$ cat config.mk
export PLATFORM = asap7
export DESIGN_NAME = cic_decimator_ctrl
export DESIGN_NICKNAME = d
export VERILOG_FILES = /design/src/rtl/cic_decimator_ctrl.sv
export SDC_FILE = /design/constraint.sdc
export NUM_CORES = 1
export LEC_CHECK = 0
export ABC_CLOCK_PERIOD_IN_PS = 1220
export BUFFER_PORTS_ARGS = -buffer_cell BUFx4_ASAP7_75t_R
export CAP_MARGIN = 20
export CORE_MARGIN = 3
export CORE_UTILIZATION = 60
export CORNER = WC
export DETAILED_ROUTE_END_ITERATION = 8
export GPL_TIMING_DRIVEN = 0
export PLACE_DENSITY = 0.88
export SETUP_SLACK_MARGIN = 15.0
export SLEW_MARGIN = 40
export SYNTH_ARGS = -nofsm -noshare
export SYNTH_HDL_FRONTEND = slang
export SYNTH_SLANG_ARGS = --single-unit
$ cat constraint.sdc
# times in ps, capacitances in fF
create_clock -name clk -period 1220 [get_ports clk]
set_input_delay 244 -clock clk [delete_from_list [all_inputs] [get_ports clk]]
set_output_delay 244 -clock clk [all_outputs]
set_load 2 [all_outputs]
$ cat src/rtl/cic_decimator_ctrl.sv
// Sequencer for a CIC decimator: flushes the datapath, counts out the settling period and paces the
// reduced-rate strobes. Optional macro CIC_CTRL_SAMPLE_COUNT_EN adds an output-sample counter port.
module cic_decimator_ctrl #(
   parameter int unsigned R_WIDTH      = 8,
   parameter int unsigned DEFAULT_R    = 2,
   parameter int unsigned M            = 2,
   parameter int unsigned D            = 2,
   parameter int unsigned FLUSH_CYCLES = 4
) (
   input  logic               clk,
   input  logic               rst_n,
   input  logic               enabled,
   input  logic               sample_strobe,
   input  logic               rate_req,
   input  logic [R_WIDTH-1:0] rate_in,
   output logic               rate_ack,
   output logic               rate_err,
   output logic [R_WIDTH-1:0] rate_cur,
   output logic               cic_rst_n,
   output logic               cic_enabled,
   output logic               substage_strobe,
   output logic               y_valid,
   output logic [1:0]         state
`ifdef CIC_CTRL_SAMPLE_COUNT_EN
   ,
   output logic [15:0]        out_count
`endif
);

   localparam int unsigned SETTLE_N = M * D;
   localparam int unsigned SETTLE_W = $clog2(SETTLE_N + 1);
   localparam int unsigned FLUSH_W  = $clog2(FLUSH_CYCLES + 1);
   localparam int unsigned CNT_W    = 16;

   typedef enum logic [1:0] {
      ST_IDLE   = 2'b00,
      ST_FLUSH  = 2'b01,
      ST_SETTLE = 2'b10,
      ST_RUN    = 2'b11
   } state_e;

   state_e               state_q, state_d;
   logic [R_WIDTH-1:0]   rate_cur_q, rate_cur_d;
   logic [R_WIDTH-1:0]   dec_cnt_q, dec_cnt_d;
   logic [SETTLE_W-1:0]  settle_cnt_q, settle_cnt_d;
   logic [FLUSH_W-1:0]   flush_cnt_q, flush_cnt_d;
   logic                 rate_ack_q, rate_ack_d;
   logic                 rate_err_q, rate_err_d;
   logic                 cic_rst_n_q, cic_rst_n_d;
   logic                 substage_q, substage_d;
   logic                 y_valid_q, y_valid_d;
   logic                 active_q, active_d;
   logic                 take, accept, reject, fire;
   logic [SETTLE_W-1:0]  settle_inc;

   assign active_q = (state_q == ST_SETTLE) || (state_q == ST_RUN);

   // Next-state, counters and registered output values
   always_comb begin
      state_d      = state_q;
      rate_cur_d   = rate_cur_q;
      dec_cnt_d    = dec_cnt_q;
      settle_cnt_d = settle_cnt_q;
      flush_cnt_d  = flush_cnt_q;
      rate_ack_d   = 1'b0;
      rate_err_d   = 1'b0;
      substage_d   = 1'b0;
      y_valid_d    = 1'b0;
      cic_rst_n_d  = 1'b0;
      active_d     = 1'b0;
      settle_inc   = settle_cnt_q + SETTLE_W'(1);

      // A request is only looked at once the previous ack/err pulse is gone
      take   = rate_req & ~rate_ack_q & ~rate_err_q;
      accept = take & (rate_in != '0);
      reject = take & (rate_in == '0);
      fire   = active_q & sample_strobe & (dec_cnt_q == rate_cur_q - R_WIDTH'(1));

      if (active_q && sample_strobe) begin
         dec_cnt_d = fire ? '0 : dec_cnt_q + R_WIDTH'(1);
      end

      case (state_q)
         ST_IDLE: begin
            state_d     = ST_FLUSH;
            flush_cnt_d = '0;
         end
         ST_FLUSH: begin
            if (flush_cnt_q == FLUSH_W'(FLUSH_CYCLES - 1)) begin
               state_d     = ST_SETTLE;
               flush_cnt_d = '0;
            end else begin
               flush_cnt_d = flush_cnt_q + FLUSH_W'(1);
            end
         end
         ST_SETTLE: begin
            if (substage_q) begin
               settle_cnt_d = settle_inc;
               if (settle_inc == SETTLE_W'(SETTLE_N)) begin
                  state_d = ST_RUN;
               end
            end
         end
         default: begin
            state_d = ST_RUN;
         end
      endcase

      if (accept) begin
         rate_cur_d = rate_in;
      end
      rate_ack_d = accept;
      rate_err_d = reject;

      // Disable beats a rate change; a rate change while running restarts the flush
      if (!enabled) begin
         state_d = ST_IDLE;
      end else if (accept) begin
         state_d     = ST_FLUSH;
         flush_cnt_d = '0;
      end

      active_d = (state_d == ST_SETTLE) || (state_d == ST_RUN);
      if (!active_d) begin
         dec_cnt_d    = '0;
         settle_cnt_d = '0;
      end
      if (state_d == ST_IDLE) begin
         flush_cnt_d = '0;
      end

      cic_rst_n_d = active_d;
      substage_d  = fire & active_d;
      y_valid_d   = fire & (state_d == ST_RUN);
   end

   always_ff @(posedge clk) begin
      if (!rst_n) begin
         state_q      <= ST_IDLE;
         rate_cur_q   <= R_WIDTH'(DEFAULT_R);
         dec_cnt_q    <= '0;
         settle_cnt_q <= '0;
         flush_cnt_q  <= '0;
         rate_ack_q   <= 1'b0;
         rate_err_q   <= 1'b0;
         cic_rst_n_q  <= 1'b0;
         substage_q   <= 1'b0;
         y_valid_q    <= 1'b0;
      end else begin
         state_q      <= state_d;
         rate_cur_q   <= rate_cur_d;
         dec_cnt_q    <= dec_cnt_d;
         settle_cnt_q <= settle_cnt_d;
         flush_cnt_q  <= flush_cnt_d;
         rate_ack_q   <= rate_ack_d;
         rate_err_q   <= rate_err_d;
         cic_rst_n_q  <= cic_rst_n_d;
         substage_q   <= substage_d;
         y_valid_q    <= y_valid_d;
      end
   end

`ifdef CIC_CTRL_SAMPLE_COUNT_EN
   logic [CNT_W-1:0] out_count_q, out_count_d;

   // Saturating count of output samples since the last flush
   always_comb begin
      out_count_d = out_count_q;
      if (!active_d) begin
         out_count_d = '0;
      end else if (y_valid_d && (out_count_q != {CNT_W{1'b1}})) begin
         out_count_d = out_count_q + CNT_W'(1);
      end
   end

   always_ff @(posedge clk) begin
      if (!rst_n) begin
         out_count_q <= '0;
      end else begin
         out_count_q <= out_count_d;
      end
   end

   assign out_count = out_count_q;
`endif

   assign state           = state_q;
   assign rate_cur        = rate_cur_q;
   assign rate_ack        = rate_ack_q;
   assign rate_err        = rate_err_q;
   assign cic_rst_n       = cic_rst_n_q;
   assign substage_strobe = substage_q;
   assign y_valid         = y_valid_q;
   assign cic_enabled     = sample_strobe & active_q;

endmodule

$ cat asap7_excerpts/config.mk
# From asap7/config.mk (excerpt)
# The design's config.mk overrides what is set with ?=.
export DONT_USE_CELLS          = *x1p*_ASAP7* *xp*_ASAP7*
export DONT_USE_CELLS          += SDF* ICG*
export PLACE_DENSITY ?= 0.60
export MIN_ROUTING_LAYER       ?= M2
export MIN_CLK_ROUTING_LAYER   ?= M4
export MAX_ROUTING_LAYER       ?= M7
$ cat asap7_excerpts/tech.lef
# From asap7/lef/asap7_tech_1x_201209.lef (excerpt)
LAYER M2
  TYPE ROUTING ;
  DIRECTION HORIZONTAL ;
  WIDTH 0.018 ;
  PITCH 0.045 0.036 ;
END M2
LAYER M3
  TYPE ROUTING ;
  DIRECTION VERTICAL ;
  PITCH 0.036 ;
  WIDTH 0.018 ;
END M3
LAYER M4
  TYPE ROUTING ;
  DIRECTION HORIZONTAL ;
  PITCH 0.048 ;
  WIDTH 0.024 ;
END M4
LAYER M5
  TYPE ROUTING ;
  DIRECTION VERTICAL ;
  PITCH 0.048 ;
  WIDTH 0.024 ;
END M5
LAYER M6
  TYPE ROUTING ;
  DIRECTION HORIZONTAL ;
  PITCH 0.064 ;
  WIDTH 0.032 ;
END M6
LAYER M7
  TYPE ROUTING ;
  DIRECTION VERTICAL ;
  PITCH 0.064 ;
  WIDTH 0.032 ;
  TYPE ROUTING ;
  DIRECTION VERTICAL ;
END M7
# From asap7/lef/asap7sc7p5t_28_R_1x_220121a.lef (excerpt)
SITE asap7sc7p5t
  CLASS CORE ;
  SIZE 0.054 BY 0.270 ;
END asap7sc7p5t
$ cat asap7_excerpts/setRC.tcl
# From asap7/setRC.tcl (excerpt)
# Resistance in kohm and capacitance in fF, per um of wire. Final timing uses extracted values instead.
set_layer_rc -layer M2 -resistance 4.62311E-02 -capacitance 1.84542E-01
set_layer_rc -layer M3 -resistance 3.63251E-02 -capacitance 1.53955E-01
set_layer_rc -layer M4 -resistance 2.03083E-02 -capacitance 1.89434E-01
set_layer_rc -layer M5 -resistance 1.93005E-02 -capacitance 1.71593E-01
set_layer_rc -layer M6 -resistance 1.18619E-02 -capacitance 1.76146E-01
set_layer_rc -layer M7 -resistance 1.25311E-02 -capacitance 1.47030E-01
set_wire_rc -signal -resistance 3.23151E-02 -capacitance 1.73323E-01
set_wire_rc -clock -resistance 5.13971E-02 -capacitance 1.44549E-01
$ cat asap7_excerpts/cells.lib
/* Parts of the Liberty data used for synthesis and timing (excerpt, values as in the source). It
   holds, for a selection of cell families, the type with the most total area after synthesis (run
   1). It also covers part of the worst setup path after synthesis (run 1). Delay tables are given
   for some arcs of that path, cut to the rows and columns near its slews and loads. Where several
   tables fit an arc's edges, the slowest sets its delay; tables that set no delay on this path are
   left out. All files have the units and conditions of the first. Everything else is left out. */
/* asap7/lib/NLDM/asap7sc7p5t_INVBUF_RVT_SS_nldm_220122.lib.gz */
library (asap7sc7p5t_INVBUF_RVT_SS_nldm_211120) {
  delay_model : table_lookup;
  capacitive_load_unit (1,ff);
  leakage_power_unit : "1pW";
  time_unit : "1ps";
  voltage_unit : "1V";
  input_threshold_pct_fall : 50;
  input_threshold_pct_rise : 50;
  nom_temperature : 100;
  nom_voltage : 0.63;
  output_threshold_pct_fall : 50;
  output_threshold_pct_rise : 50;
  slew_lower_threshold_pct_fall : 10;
  slew_lower_threshold_pct_rise : 10;
  slew_upper_threshold_pct_fall : 90;
  slew_upper_threshold_pct_rise : 90;
  operating_conditions (PVT_0P63V_100C) {
    process : 1;
    temperature : 100;
    voltage : 0.63;
  }
  lu_table_template (delay_template_7x7_x1) {
    variable_1 : input_net_transition;
    variable_2 : total_output_net_capacitance;
  }
  cell (INVx1_ASAP7_75t_R) {
    area : 0.04374;
    leakage_power () {
      value : 707.158;
    }
    pin (Y) {
      direction : output;
      function : "!A";
      timing () {
        related_pin : "A";
        timing_sense : negative_unate;
        timing_type : combinational;
        cell_fall (delay_template_7x7_x1) {
          index_1 ("5, 10");
          index_2 ("0.72, 1.44, 2.88, 5.76");
          values ( \
            "8.10077, 11.6397, 18.61, 32.5206", \
            "10.0385, 13.475, 20.5114, 34.4091" \
          );
        }
      }
    }
    pin (A) {
      direction : input;
      capacitance : 0.578766;
    }
  }
}
/* asap7/lib/NLDM/asap7sc7p5t_SEQ_RVT_SS_nldm_220123.lib */
library (asap7sc7p5t_SEQ_RVT_SS_nldm_220123) {
  cell (DFFHQNx1_ASAP7_75t_R) {
    area : 0.2916;
    leakage_power () {
      value : 3148.24;
    }
    pin (QN) {
      direction : output;
      function : "IQN";
    }
    pin (CLK) {
      direction : input;
      capacitance : 0.446638;
    }
    pin (D) {
      direction : input;
      capacitance : 0.524726;
    }
    ff (IQN,IQNN) {
      clocked_on : "CLK";
      next_state : "!D";
    }
  }
}
/* asap7/lib/NLDM/asap7sc7p5t_SIMPLE_RVT_SS_nldm_211120.lib.gz */
library (asap7sc7p5t_SIMPLE_RVT_SS_nldm_211120) {
  lu_table_template (delay_template_7x7_x1) {
    variable_1 : input_net_transition;
    variable_2 : total_output_net_capacitance;
  }
  cell (AND3x1_ASAP7_75t_R) {
    area : 0.08748;
    leakage_power () {
      value : 1507.8;
    }
    pin (Y) {
      direction : output;
      function : "(A * B * C)";
    }
    pin (A) {
      direction : input;
      capacitance : 0.548668;
    }
    pin (B) {
      direction : input;
      capacitance : 0.511133;
    }
    pin (C) {
      direction : input;
      capacitance : 0.510343;
    }
  }
  cell (AND3x2_ASAP7_75t_R) {
    area : 0.10206;
    pin (Y) {
      direction : output;
      function : "(A * B * C)";
      timing () {
        related_pin : "C";
        timing_sense : positive_unate;
        timing_type : combinational;
        cell_rise (delay_template_7x7_x1) {
          index_1 ("5, 10, 20");
          index_2 ("1.44, 2.88");
          values ( \
            "41.4603, 48.089", \
            "42.6967, 49.3225", \
            "44.7684, 51.4141" \
          );
        }
      }
    }
    pin (A) {
      direction : input;
      capacitance : 0.548068;
    }
    pin (B) {
      direction : input;
      capacitance : 0.509482;
    }
    pin (C) {
      direction : input;
      capacitance : 0.542222;
    }
  }
  cell (OR5x2_ASAP7_75t_R) {
    area : 0.13122;
    pin (Y) {
      direction : output;
      function : "(A) + (B) + (C) + (D) + (E)";
      timing () {
        related_pin : "E";
        timing_sense : positive_unate;
        timing_type : combinational;
        cell_fall (delay_template_7x7_x1) {
          index_1 ("10, 20, 40");
          index_2 ("1.44, 2.88, 5.76, 11.52");
          values ( \
            "87.8425, 95.9939, 108.587, 128.456", \
            "89.7898, 97.9336, 110.562, 130.399", \
            "92.9012, 101.055, 113.648, 133.509" \
          );
        }
      }
    }
    pin (A) {
      direction : input;
      capacitance : 0.482378;
    }
    pin (B) {
      direction : input;
      capacitance : 0.432073;
    }
    pin (C) {
      direction : input;
      capacitance : 0.430421;
    }
    pin (D) {
      direction : input;
      capacitance : 0.432765;
    }
    pin (E) {
      direction : input;
      capacitance : 0.470521;
    }
  }
  cell (XOR2x2_ASAP7_75t_R) {
    area : 0.16038;
    leakage_power () {
      value : 3291.53;
    }
    pin (Y) {
      direction : output;
      function : "(A * !B) + (!A * B)";
      timing () {
        related_pin : "B";
        timing_sense : negative_unate;
        timing_type : combinational;
        when : "A";
        cell_rise (delay_template_7x7_x1) {
          index_1 ("20, 40");
          index_2 ("1.44, 2.88, 5.76");
          values ( \
            "53.2917, 59.2748, 69.5745", \
            "59.9333, 65.8999, 76.2168" \
          );
        }
      }
    }
    pin (A) {
      direction : input;
      capacitance : 0.847255;
    }
    pin (B) {
      direction : input;
      capacitance : 0.901156;
    }
  }
}
# Use of the excerpt's cells after synthesis (run 1)
# cell_type count total_area_um2
set synth_cell_usage {}
lappend synth_cell_usage {DFFHQNx1 28 8.165}
lappend synth_cell_usage {XOR2x2 8 1.283}
lappend synth_cell_usage {AND3x1 10 0.875}
lappend synth_cell_usage {INVx1 19 0.831}
lappend synth_cell_usage {OR5x2 1 0.131}
lappend synth_cell_usage {AND3x2 1 0.102}
lappend synth_cell_usage {{types not in the excerpt (24)} 93 9.827}
lappend synth_cell_usage {{all cells} 160 21.214}

# Worst setup path after synthesis (run 1), arc by arc
# OpenSTA, ideal clock, no wires.
dict set report synth_launch {
  path_kind {input-to-reg}
  input_arrival_ps 244.0
}
# cell_type pins edge_in_out input_slew_ps fanout output_load_fF arc_delay_ps out_arrival_ps
set synth_path_arcs {}
lappend synth_path_arcs {INVx1 {A -> Y} {rise -> fall} 0.0 3 1.85 11.8 255.8}
lappend synth_path_arcs {OR5x2 {E -> Y} {fall -> fall} 20.7 6 3.77 101.9 357.7}
lappend synth_path_arcs {OR5x1 {E -> Y} {fall -> fall} 46.2 2 1.39 84.2 441.9}
lappend synth_path_arcs {XOR2x2 {B -> Y} {fall -> rise} 34.0 1 0.54 54.2 496.1}
lappend synth_path_arcs {AND3x2 {C -> Y} {rise -> rise} 14.3 1 0.52 39.4 535.5}
dict set report synth_capture {
  t_arrival_ps 535.5
  t_required_ps 1190.4
  slack_ps 654.9
}

==> results of run 1 <==
-- cell usage in the layout (no fill, tap or decap), types with 2 or more instances in the layout --
master,synthesis,layout
XNOR2x2,7,7
INVx1,19,19
NAND2x1,6,6
AND2x2,8,8
OA211x2,7,7
OR4x2,2,2
OAI21x1,7,7
AO21x1,3,3
BUFx2,10,13
OR2x2,9,9
BUFx4,0,28
OA21x2,3,3
AND4x2,2,2
AND4x1,5,5
XOR2x2,8,8
DFFHQNx1,28,28
OR4x1,3,3
NOR2x1,7,7
OR3x1,3,3
AND3x1,10,10
AND5x1,3,3
-- per-layer routing --
metal / routed length (microns) / global-route usage / up-vias / part of all wire
M7: 0 / 0 / - / 0
M6: 0 / 0 / 0 / 0
M5: 14 / 0.00899 / 0 / 0.035
M4: 70 / 0.0360 / 13 / 0.18
M3: 169 / 0.0604 / 75 / 0.43
M2: 142 / 0.0628 / 748 / 0.36
M1: - / - / 603 / -
-- how the worst max path moves through the flow --
stage | to | slack (ps) | cells after the start
finish | cic_enabled | 620 | 3
CTS | cic_enabled | 619 | 3
floorplan | dec_cnt_q[7] | 655 | 5
global route | cic_enabled | 617 | 3
detailed placement | dec_cnt_q[7] | 611 | 6
global placement | dec_cnt_q[7] | 613 | 6
-- final cells by class --
| class | instances | area (sq um) | area share |
|---|---|---|---|
| buffer | 11 | 0.875 | 0.0343 |
| clock buffer | 3 | 0.219 | 0.00857 |
| inverter | 20 | 0.889 | 0.0349 |
| multi-input combinational | 101 | 11.3 | 0.442 |
| sequential | 28 | 8.16 | 0.320 |
| tap | 42 | 1.22 | 0.0480 |
| timing repair buffer | 28 | 2.86 | 0.112 |
-- state kept, by name (all words and copies together) (netlist names) --
register and count:
settle_cnt_q 3, rate_ack 1, flush_cnt_q 3, rate_err 1, y_valid 1, state 2
substage_strobe 1, rate_cur 8, dec_cnt_q 8
-- power groups by stage --
stage	clock [W]	sequential, W	combinational, W
after floorplan	0	0.0000235	0.00000490
after global placement	0	0.0000236	0.00000718
after detailed placement	0	0.0000236	0.00000726
after CTS	0.00000791	0.0000227	0.00000728
after global routing	0.00000844	0.0000228	0.00000757
final	0.00000782	0.0000227	0.00000722
-- cells by family (layout without fill, tap and decap cells) --
logic type      after synthesis  count (layout)  share of synthesized area
compound gates               23              23                      0.126
simple gates                 63              63                      0.292
xor+xnor                     15              15                      0.113
buf+inv                      31              62                     0.0832
flops                        28              28                      0.385
-- per-stage QoR --
step | power (W) | utilization | instances
after global routing | 0.0000388 | 0.765 | 233
after global placement | 0.0000308 | 0.758 | 230
after detailed placement | 0.0000309 | 0.758 | 230
final | 0.0000378 | 0.765 | 233
after CTS | 0.0000379 | 0.765 | 233
after floorplan | 0.0000284 | - | 160
-- critical path, delay by kind of cell --
| kind | cells | cell delay, ps |
|---|---|---|
| and+or+nand+nor | 1 | 33 |
| buffers and inverters | 2 | 78 |
==> impl_metrics.csv, run 1 <==
group,metric,value,unit
worst_setup_path,reg2reg_slack,780,ps
logic_synthesis,ys.flop_type,"DFFHQNx1",
floorplan,die_w,11.9,microns
cts,cts_buffers,3,
worst_setup_path,slowest_delay,42,ps
cts,cts_tree,"built",
final_layout,final_cell_area,25.5,sq um
logic_synthesis,syn_nets,173,
global_route,grt.total_usage,0.0339,
worst_setup_path,start_kind,"input port",
placed_design,portBuffers,28,
cts,cts_root_buffer,"BUFx2",
route,routed_wl,397,microns
logic_synthesis,synth_area_leader_cell,"DFFHQNx1",
power_and_ir_drop,sw_frac_of_total,0.244,
floorplan,core,33.4,sq um
final_layout,syn_to_final_growth,20.3,%
cts,cts_setup_buffers,0,
run_status,outcome,"finished, final reports clean",
power_and_ir_drop,seq_power_share,0.602,
sta,setup_ws,620,ps
placed_design,place_congestion,0.531,
worst_setup_path,cp.required,976,ps
cts,ctsResizeCount,0,
worst_setup_path,path_cells,"BUFx4 > AND2x2 > BUFx4",
worst_setup_path,end_kind,"output port",
worst_setup_path,critPathArrivalTime,356,ps
logic_synthesis,ys_top_cells_by_area,"DFFHQNx1 (38%), XOR2x2 (6.0%), XNOR2x2 (5.3%)",
global_route,grt_max_degree,15,
final_layout,fillers,166,
cts,cts_max_path_buffers,2,
power_and_ir_drop,pwr-share-comb,0.191,
floorplan,fp-row-count,21,
power_and_ir_drop,ir_worst_vdd,1.15,mV
worst_setup_path,rr_startpoint,"state[1]",
placed_design,post_dp_cell_area,25.3,sq um
sta,slew_headroom,0.697,
logic_synthesis,ys_async_sr_fraction,0,
power_and_ir_drop,leakagePower,339,nW
route,via_count,1439,
min_path,min_to,"flush_cnt_q[2]",
logic_synthesis,ys_ff_latch,28,
route,drt_pass1_iterations,2,
sta,finalMaxSlewViolations,0,
final_layout,nets,206,
min_path,holdCritPathClass,"register to register",
final_layout,final_layout_size_suffix_gt1_frac,0.482,
flow_run,maxCapViolCount,0,
worst_setup_path,path_class,"input port to output port",
placed_design,dp_hpwl,337,microns
floorplan,dieHeight,11.9,microns
floorplan,die_area,143,sq um
power_and_ir_drop,internal_power,0.0000282,W
worst_setup_path,worst_path_max_delay_cell,"BUFx4",
logic_synthesis,syn_inst,160,
sta,rsz0062_at_grt,"false",
worst_setup_path,cp_common_cell,"BUFx4",
sta,tns,0,ps
logic_synthesis,yosysSeqAreaShare,0.385,
sta,hold_viol,0,
min_path,min-delay-start,"flush_cnt_q[2]",
global_route,grt_pass1_wl,621,microns
cts,postCtsHoldBufs,0,
power_and_ir_drop,p_per_area,1480,nW/um^2
logic_synthesis,synth_common_cells,"DFFHQNx1 (28), INVx1 (19), AND3x1 (10), BUFx2 (10), OR2x2 (9)",
global_route,overflow,0,
sta,hold-worst-slack,79.7,ps
worst_setup_path,setup.worst_path.start,"sample_strobe",
global_route,grt_pass1_vias,1345,
route,drtIter0Drc,30,
worst_setup_path,rr_worst_depth,5,
logic_synthesis,synth.distinct_cells,30,
route,route.detailed.drc,0,
route,ant_nets,0,
floorplan,num_io_pins,29,
floorplan,initial_core_util,0.636,
logic_synthesis,syn_area_per_cell,0.133,sq um
worst_setup_path,reg2reg_to,"dec_cnt_q[7]",
power_and_ir_drop,power_switching,0.00000923,W
worst_setup_path,crit_fanout,2,
sta,fin_crit_sh,0.492,
min_path,holdPathStages,1,
final_layout,diodes,0,
cts,clkSinkCount,28,
route,via_per_inst,6.18,
power_and_ir_drop,clock_power_share,0.207,
logic_synthesis,synth_top_area_frac,0.385,
logic_synthesis,synth_warnings,1,
sta,setup_viol,0,
placed_design,pre_cts_slack,611,ps
sta,tightest_slew,96.9,ps
cts,clk_pin_slew,68,ps
sta,fmax,1.67,GHz
sta,fin_crit,600,ps
cts,clk_latency,75,ps
route,wl_per_cell,1.70,microns
sta,skew,8.16,ps
logic_synthesis,synth_most_common_cell,"DFFHQNx1",
cts,htreeDepth,1,
logic_synthesis,synth_area,21.2,sq um
Note: power is estimated with default switching activity, not from simulation.
==> inputs of run 2 (changes only) <==
--- a/config.mk
+++ b/config.mk
@@ -5,15 +5,15 @@
 export SDC_FILE = /design/constraint.sdc
 export NUM_CORES = 1
 export LEC_CHECK = 0
-export ABC_CLOCK_PERIOD_IN_PS = 1220
+export ABC_CLOCK_PERIOD_IN_PS = 520
 export BUFFER_PORTS_ARGS = -buffer_cell BUFx4_ASAP7_75t_R
 export CAP_MARGIN = 20
 export CORE_MARGIN = 3
-export CORE_UTILIZATION = 60
+export CORE_UTILIZATION = 50
 export CORNER = WC
 export DETAILED_ROUTE_END_ITERATION = 8
 export GPL_TIMING_DRIVEN = 0
-export PLACE_DENSITY = 0.88
+export PLACE_DENSITY = 0.79
 export SETUP_SLACK_MARGIN = 15.0
 export SLEW_MARGIN = 40
 export SYNTH_ARGS = -nofsm -noshare
==> constraint.sdc (replaced) <==
# times in ps, capacitances in fF
create_clock -name clk -period 520 [get_ports clk]
set_input_delay 104 -clock clk [delete_from_list [all_inputs] [get_ports clk]]
set_output_delay 104 -clock clk [all_outputs]
set_load 2 [all_outputs]
==> run 2 against run 1 <==
- total power increased by 140%
- sequential power increased by 130%
- first-iteration DRC count decreased by 3.3%
- global-route usage about the same
- sequential share of layout area decreased by 0.29 points
- critical path depth increased by 2
- clock skew decreased by 0.60 ps
- combinational power increased by 130%
- wire length increased by 7.1%
- final cell count increased by 2.1%
- critical path type is now register to register
- critical endpoint is now dec_cnt_q[7]
- largest cell class unchanged
==> impl_metrics.csv, run 2 (synthesis gave the netlist of run 1 again) <==
group,metric,value,unit
run_status,outcome,"finished, final reports clean",
sta,hold_viol,0,
route,drt_pass1_iterations,2,
worst_setup_path,start_kind,"register",
worst_setup_path,worst_path_max_delay_cell,"OR5x2",
cts,clk_latency,77,ps
worst_setup_path,slowest_delay,102,ps
min_path,holdCritPathClass,"input port to register",
worst_setup_path,crit_fanout,9,
route,ant_nets,0,
worst_setup_path,path_cells,"BUFx6f > OR5x2 > OR5x1 > XOR2x2 > AND3x2",
cts,cts_buffers,3,
floorplan,core,40.2,sq um
flow_run,maxCapViolCount,0,
floorplan,die_area,157,sq um
route,wl_per_cell,1.79,microns
worst_setup_path,critPathArrivalTime,496,ps
route,via_per_inst,6.15,
worst_setup_path,path_class,"register to register",
global_route,grt_max_degree,16,
worst_setup_path,reg2reg_slack,81,ps
power_and_ir_drop,p_per_area,3570,nW/um^2
sta,slew_headroom,0.696,
cts,ctsResizeCount,0,
worst_setup_path,setup.worst_path.start,"state[1]",
sta,rsz0062_at_grt,"false",
floorplan,initial_core_util,0.527,
final_layout,syn_to_final_growth,21.4,%
power_and_ir_drop,leakagePower,341,nW
worst_setup_path,endpoint,"dec_cnt_q[7]",
sta,fmax,2.28,GHz
final_layout,nets,206,
floorplan,dieHeight,12.5,microns
cts,postCtsHoldBufs,0,
worst_setup_path,cp.required,577,ps
route,routed_wl,425,microns
global_route,grt.total_usage,0.0337,
sta,setup_viol,0,
final_layout,final_layout_size_suffix_gt1_frac,0.484,
sta,fin_crit_sh,0.845,
route,via_count,1464,
floorplan,die_w,12.5,microns
sta,finalMaxSlewViolations,0,
worst_setup_path,rr_worst_depth,5,
sta,tns,0,ps
cts,cts_root_buffer,"BUFx2",
sta,skew,7.57,ps
floorplan,fp-row-count,23,
route,drtIter0Drc,29,
placed_design,portBuffers,28,
power_and_ir_drop,ir_worst_vdd,1.63,mV
sta,fin_crit,439,ps
sta,hold-worst-slack,62.0,ps
placed_design,dp_hpwl,356,microns
worst_setup_path,end_kind,"register",
global_route,overflow,0,
global_route,grt_pass1_wl,678,microns
worst_setup_path,reg2reg_to,"dec_cnt_q[7]",
route,route.detailed.drc,0,
placed_design,place_congestion,0.509,
cts,cts_setup_buffers,0,
cts,htreeDepth,1,
cts,cts_max_path_buffers,2,
cts,clkSinkCount,28,
cts,clk_pin_slew,72,ps
floorplan,num_io_pins,29,
sta,tightest_slew,97.2,ps
final_layout,fillers,207,
worst_setup_path,rr_startpoint,"state[1]",
cts,cts_tree,"built",
global_route,grt_pass1_vias,1393,
final_layout,diodes,0,
final_layout,final_cell_mix,"DFFHQNx1 (28), BUFx4 (28), INVx1 (19)",
-- run 2: changes by cell type in the layout (fill, tap and decap cells not counted), sizes merged --
cell,change
BUF,+1
-- run 2: worst max-delay path, delay by kind of cell (launching register included) --
kind | cells | cell delay, ps
xor+xnor | 1 | 56
buf+inv | 1 | 39
flops | 1 | 94
simple gates | 3 | 229
-- run 2: through the flow --
step | area (sq um) | utilization | total power [W] | worst slack [ps] | std cells
global placement | 25.4 | 0.632 | 0.0000718 | 52.9 | 234
global route | 25.7 | 0.640 | 0.0000949 | 71.9 | 238
finish | 25.7 | 0.640 | 0.0000919 | 80.5 | 238
detailed placement | 25.4 | 0.632 | 0.0000720 | 49.5 | 234
floorplan | 21.2 | - | 0.0000663 | 94.9 | 160
CTS | 25.7 | 0.640 | 0.0000924 | 81.0 | 238
-- run 2: worst min-delay path by stage --
stage,startpoint,endpoint,cells past startpoint
after detailed placement,flush_cnt_q[2],flush_cnt_q[2],1
after global routing,rst_n,rate_err,2
after global placement,flush_cnt_q[2],flush_cnt_q[2],1
after floorplan,flush_cnt_q[2],flush_cnt_q[2],1
final,rst_n,rate_err,2
after CTS,rst_n,rate_err,2
-- run 2: area by class of cell --
cell class | count | area, sq um | share of cell area
clock buffers | 4 | 0.335 | 0.0130
inverters | 20 | 0.889 | 0.0345
well taps | 46 | 1.34 | 0.0521
repair buffers | 28 | 2.86 | 0.111
plain buffers | 11 | 0.875 | 0.0340
multi-input cells | 101 | 11.3 | 0.438
flip-flops and latches | 28 | 8.16 | 0.317
-- run 2: power breakdown --
group	switching [W]	total (W)	leakage, nW	internal [W]
Clock	0.0000146	0.0000220	4.71	0.00000741
Combinational	0.00000629	0.0000166	262	0.0000101
Sequential	0.00000181	0.0000533	73.7	0.0000514
Total	0.0000227	0.0000919	341	0.0000689
-- run 2: per-layer routing --
layer	GRT usage	vias to the layer above	wire length [microns]
M1	-	604	-
M2	0.0587	775	142
M3	0.0692	67	203
M4	0.0293	18	63
M5	0.00738	0	15
M6	0	0	0
M7	0	-	0
